<file path="config.mk">
export PLATFORM = ihp-sg13g2
export DESIGN_NAME = karatsuba_seq_mul
export DESIGN_NICKNAME = d
export VERILOG_FILES = /design/src/rtl/karatsuba_seq_mul.sv
export SDC_FILE = /design/constraint.sdc
export NUM_CORES = 2
export LEC_CHECK = 0
export ABC_CLOCK_PERIOD_IN_PS = 14350
export BUFFER_PORTS_ARGS = -buffer_cell sg13g2_buf_2
export CORE_UTILIZATION = 50
export CTS_CLUSTER_SIZE = 8
export DETAILED_ROUTE_END_ITERATION = 12
export PLACE_DENSITY = 0.66
export SLEW_MARGIN = 10
export SYNTH_ARGS = -nofsm -noshare
export SYNTH_HDL_FRONTEND = slang
export SYNTH_SLANG_ARGS = --single-unit
</file>
<file path="constraint.sdc">
create_clock -name clk -period 14.35 [get_ports clk]
set_clock_uncertainty 0.2 [all_clocks]
set_input_delay 1.435 -clock clk [delete_from_list [all_inputs] [get_ports clk]]
set_output_delay 1.435 -clock clk [all_outputs]
set_load 0.05 [all_outputs]
</file>
<file path="src/rtl/karatsuba_seq_mul.sv">
// Sequential one-level Karatsuba multiplier. Time-multiplexes one external (N/2)x(N/2) core
// over three sub-products (z0, z2, z1) and recombines them into a 2N-bit product.
module karatsuba_seq_mul #(
    parameter int unsigned N = 64
) (
    input  logic             clk,
    input  logic             rst_n,
    input  logic             start,
    input  logic [N-1:0]     a,
    input  logic [N-1:0]     b,
    output logic             busy,
    output logic             done,
    output logic [2*N-1:0]   p,
    output logic [N/2-1:0]   mul_x,
    output logic [N/2-1:0]   mul_y,
    input  logic [N-1:0]     mul_p
);

    localparam int unsigned H    = N / 2;
    localparam int unsigned ZPad = 2 * N - (2 * H + 3);

    typedef enum logic [2:0] {
        StIdle,
        StM0,
        StM2,
        StM1,
        StCmb
    } state_e;

    state_e             state_q;
    logic [H-1:0]       a_lo_q, a_hi_q, b_lo_q, b_hi_q;
    logic [H-1:0]       sa_l_q, sb_l_q;
    logic               carry_a_q, carry_b_q;
    logic [2*H-1:0]     z0_q, z2_q;
    logic [2*H+2:0]     z1f_q;

    logic [H:0]         sum_a, sum_b, corr_sum;
    logic [2*H+2:0]     z1f_next;
    logic [2*N-1:0]     mid, p_next;

    always_comb begin
        sum_a = {1'b0, a[N-1:H]} + {1'b0, a[H-1:0]};
        sum_b = {1'b0, b[N-1:H]} + {1'b0, b[H-1:0]};

        // The core only sees the low H bits of each sum; fold the dropped carries back in.
        corr_sum = (carry_a_q ? {1'b0, sb_l_q} : '0) + (carry_b_q ? {1'b0, sa_l_q} : '0);
        z1f_next = {3'b000, mul_p}
                 + {2'b00, corr_sum, {H{1'b0}}}
                 + {2'b00, carry_a_q & carry_b_q, {(2 * H){1'b0}}};

        // Middle term may go negative with an approximate core; it simply wraps.
        mid    = {{ZPad{1'b0}}, z1f_q} - {{N{1'b0}}, z0_q} - {{N{1'b0}}, z2_q};
        p_next = {z2_q, {N{1'b0}}} + (mid << H) + {{N{1'b0}}, z0_q};
    end

    always_comb begin
        mul_x = '0;
        mul_y = '0;
        case (state_q)
            StM0: begin
                mul_x = a_lo_q;
                mul_y = b_lo_q;
            end
            StM2: begin
                mul_x = a_hi_q;
                mul_y = b_hi_q;
            end
            StM1: begin
                mul_x = sa_l_q;
                mul_y = sb_l_q;
            end
            default: begin
                mul_x = '0;
                mul_y = '0;
            end
        endcase
    end

    always_ff @(posedge clk or negedge rst_n) begin
        if (!rst_n) begin
            state_q   <= StIdle;
            busy      <= 1'b0;
            done      <= 1'b0;
            p         <= '0;
            a_lo_q    <= '0;
            a_hi_q    <= '0;
            b_lo_q    <= '0;
            b_hi_q    <= '0;
            sa_l_q    <= '0;
            sb_l_q    <= '0;
            carry_a_q <= 1'b0;
            carry_b_q <= 1'b0;
            z0_q      <= '0;
            z2_q      <= '0;
            z1f_q     <= '0;
        end else begin
            done <= 1'b0;
            case (state_q)
                StIdle: begin
                    if (start) begin
                        a_lo_q    <= a[H-1:0];
                        a_hi_q    <= a[N-1:H];
                        b_lo_q    <= b[H-1:0];
                        b_hi_q    <= b[N-1:H];
                        sa_l_q    <= sum_a[H-1:0];
                        sb_l_q    <= sum_b[H-1:0];
                        carry_a_q <= sum_a[H];
                        carry_b_q <= sum_b[H];
                        busy      <= 1'b1;
                        state_q   <= StM0;
                    end
                end
                StM0: begin
                    z0_q    <= mul_p;
                    state_q <= StM2;
                end
                StM2: begin
                    z2_q    <= mul_p;
                    state_q <= StM1;
                end
                StM1: begin
                    z1f_q   <= z1f_next;
                    state_q <= StCmb;
                end
                StCmb: begin
                    p       <= p_next;
                    done    <= 1'b1;
                    busy    <= 1'b0;
                    state_q <= StIdle;
                end
                default: begin
                    state_q <= StIdle;
                end
            endcase
        end
    end

endmodule

</file>
==> impl_metrics.csv <==
group,metric,value,unit
sta,finalCriticalPeriod,7490,ps
worst_setup_path,reg2reg_from,"z0_q[7]$_DFFE_PN0P_",
clock_tree,clk_latency,360,ps
yosys,synthFlopType,"dfrbpq_1",
sta,fin_setup_tns,0,ps
global_routing,grt_pass1_wl,288,mm
worst_setup_path,setup.worst_path.start,"z0_q[7]$_DFFE_PN0P_",
die,num_io_pins,389,
worst_hold_path,whs_path_depth,2,
global_routing,grt_max_degree,17,
yosys,synthTopCellsByArea,"dfrbpq_1, mux2_1, xnor2_1",
clock_tree,numCtsBuffers,83,
die,die-height,442,microns
yosys,yosys_warnings,1,
sta,post-route-period-util,0.522,
job,cap_violations,0,
yosys,post-synth-top-area-fraction,0.309,
yosys,syn_nets,6474,
worst_setup_path,worstSetupStartpointType,"register",
die,dieArea,195000,sq um
yosys,synth-compound-area-share,0.169,
worst_setup_path,reg2reg_slack,6860,ps
yosys,avgSynthCellArea,13.2,sq um
clock_tree,cts.path.max_buffers,3,
placement,pre_cts_ws,7040,ps
clock_tree,h-tree-depth,4,
drt,viasPerCell,6.75,
sta,max_freq,133,MHz
worst_setup_path,reg2reg_to,"p[123]$_DFFE_PN0P_",
finish,fill_cells,9520,
placement,gp_congestion,0.577,
finish,drive_gt1_frac,0.0831,
placement,hpwl,160,mm
clock_tree,post-cts-setup-buffers,0,
drt,finalWirelength,193,mm
yosys,ys_seq_area_frac,0.309,
sta,worst_slew_pin_slew,784,ps
worst_hold_path,hold_start,"b_hi_q[7]$_DFFE_PN0P_",
drt,drt_first_pass_iters,5,
die,core_area,164000,sq um
global_routing,antenna_found_initial,0,
yosys,yosysTopAreaCell,"dfrbpq_1",
outcome,status,"finished, violations left",
worst_setup_path,reg2reg_depth,35,
worst_setup_path,arrival,7510,ps
sta,report.final.slew_viol_count,0,
die,die_w,442,microns
yosys,synth_comb_area_leader,"simple AND/OR/NAND/NOR gates",
finish,layout.nets,6454,
worst_hold_path,hp-class,"register to register",
sta,drv_fanout,1,
worst_hold_path,hold_end,"b_hi_q[7]$_DFFE_PN0P_",
global_routing,gr-total-overflow,0,
finish,area_delta_synth_final,4.54,%
yosys,synth_xor_area_frac,0.0970,
sta,final-setup-viol-count,0,
global_routing,grt_pass1_vias,41330,
clock_tree,ctsHoldBuffers,0,
sta,fin_ws,6860,ps
worst_setup_path,slowest_stage,"nand4_1",
sta,max-slew-margin-rel,0.687,
yosys,yosysUniqueCellTypes,41,
die,initial_core_util,0.503,
clock_tree,cts_tree,"done",
yosys,synth.cell_area,82600,sq um
worst_setup_path,crit_family,"compound AO/OA/AOI/OAI gates",
yosys,synthSimpleGateAreaFrac,0.246,
global_routing,grt_usage,0.124,
drt,num_vias,42365,
clock_tree,cts.clk_slew.worst_paths,30,ps
finish,finalNonFillerCells,6273,
placement,place_inst,6174,
clock_tree,cts_root_buffer,"buf_16",
yosys,ys_seq_elements,521,
drt,wl_per_cell,30.8,microns
clock_tree,cts.sinks,521,
placement,portBuffers,388,
die,row_count,107,
drt,initialDrtViolationCount,2940,
yosys,synth_mux_area_frac,0.0799,
sta,timing.final.hold_violations,0,
worst_setup_path,slowest_delay,730,ps
clock_tree,ctsResizeCount,0,
worst_setup_path,cp.required,14370,ps
yosys,netlist_top_cells_count,"buf_1, nand2_1, o21ai_1",
die,tapCellCount,0,
drt,drc_errors,0,
yosys,syn_inst,6279,
worst_setup_path,worstSetupPathType,"register to register",
yosys,yosysMostFrequentCell,"buf_1",
worst_setup_path,path_max_fanout,8,
finish,antennaDiodeCount,0,
sta,rsz0062_at_grt,"false",
outcome,violations,"max-fanout violations",
drt,ant_nets,0,
worst_setup_path,cp.buffers_inverters,2,
worst_setup_path,cp-end-kind,"register",
==> cells in the final DEF (no fill, tap or decap), types with 3 or more instances in the layout <==
cell      instances
nand3b_1         29
nor4_1           62
and3_1           52
nor2_1          483
xor2_1          137
a21oi_2           6
dfrbpq_1        521
a21oi_1         332
nand3_1         171
and2_1          156
a221oi_1        115
nand4_1          74
xnor2_1         415
nand2b_1        155
o21ai_1         664
inv_2             3
or2_1           130
inv_1           238
nor2_2            4
buf_1           368
or4_1            27
a21o_1          126
mux2_1          363
buf_16           98
nand2_1         697
nor3_2            5
nand2_2           4
or3_1            40
a22oi_1         143
and4_1           22
buf_2           388
nor4_2            8
nor3_1          134
nor2b_1          98
==> layer usage <==
layer,up-vias,global-route usage,share of wire,wire (microns)
Metal1,21354,-,-,-
Metal2,19604,0.282,0.47,90200
Metal3,1391,0.211,0.47,90800
Metal4,16,0.00913,0.062,12000
Metal5,-,0.000208,0.00069,134
==> flip-flops by register name, summed over array words and instances (netlist names) <==
name	cells
carry_b_q	1
z0_q	64
z2_q	64
sa_l_q	32
a_lo_q	32
done	1
state_q	3
z1f_q	66
b_lo_q	32
sb_l_q	32
p	128
a_hi_q	32
busy	1
carry_a_q	1
b_hi_q	32
==> layout make-up <==
type,count,area [sq um],area share
clock buffer,98,4450,0.0515
clock inverter,1,5.44,0.0000630
inverter,240,1310,0.0152
multi-input combinational,4657,48900,0.566
sequential,521,25500,0.295
timing repair buffer,756,6190,0.0717
==> cell families after synthesis <==
kind of cell / Yosys count
compound gates: 1387
xor+xnor: 552
flops: 521
buf+inv: 1101
mux: 364
simple gates: 2354
==> worst reg2reg max path, delay by kind of cell (launching register included) <==
family | cells | stage delay (ps)
buffers and inverters | 2 | 310
XOR/XNOR | 3 | 560
AO/OA/AOI/OAI | 20 | 3910
flip-flops | 1 | 190
AND/OR/NAND/NOR | 10 | 2200
==> per-stage QoR <==
stage	instance area (sq um)	hold WS (ps)	utilization
global placement	81900	71.3	0.499
CTS	86400	82.5	0.526
floorplan	82600	62.3	-
finish	86400	79.5	0.526
detailed placement	81900	75.0	0.499
global route	86400	91.1	0.526
==> worst max path at each step <==
stage	to	slack, ps	cells after the start
3_3_place_gp	p[123]$_DFFE_PN0P_	7290	35
6_report	p[123]$_DFFE_PN0P_	6860	35
3_5_place_dp	p[122]$_DFFE_PN0P_	7040	34
4_1_cts	p[123]$_DFFE_PN0P_	7020	35
2_1_floorplan	sb_l_q[30]$_DFFE_PN0P_	8490	35
5_1_grt	p[119]$_DFFE_PN0P_	6270	35
Power is not shown: default switching activity piles up to over one toggle a cycle in this logic, so the estimate is an artifact.
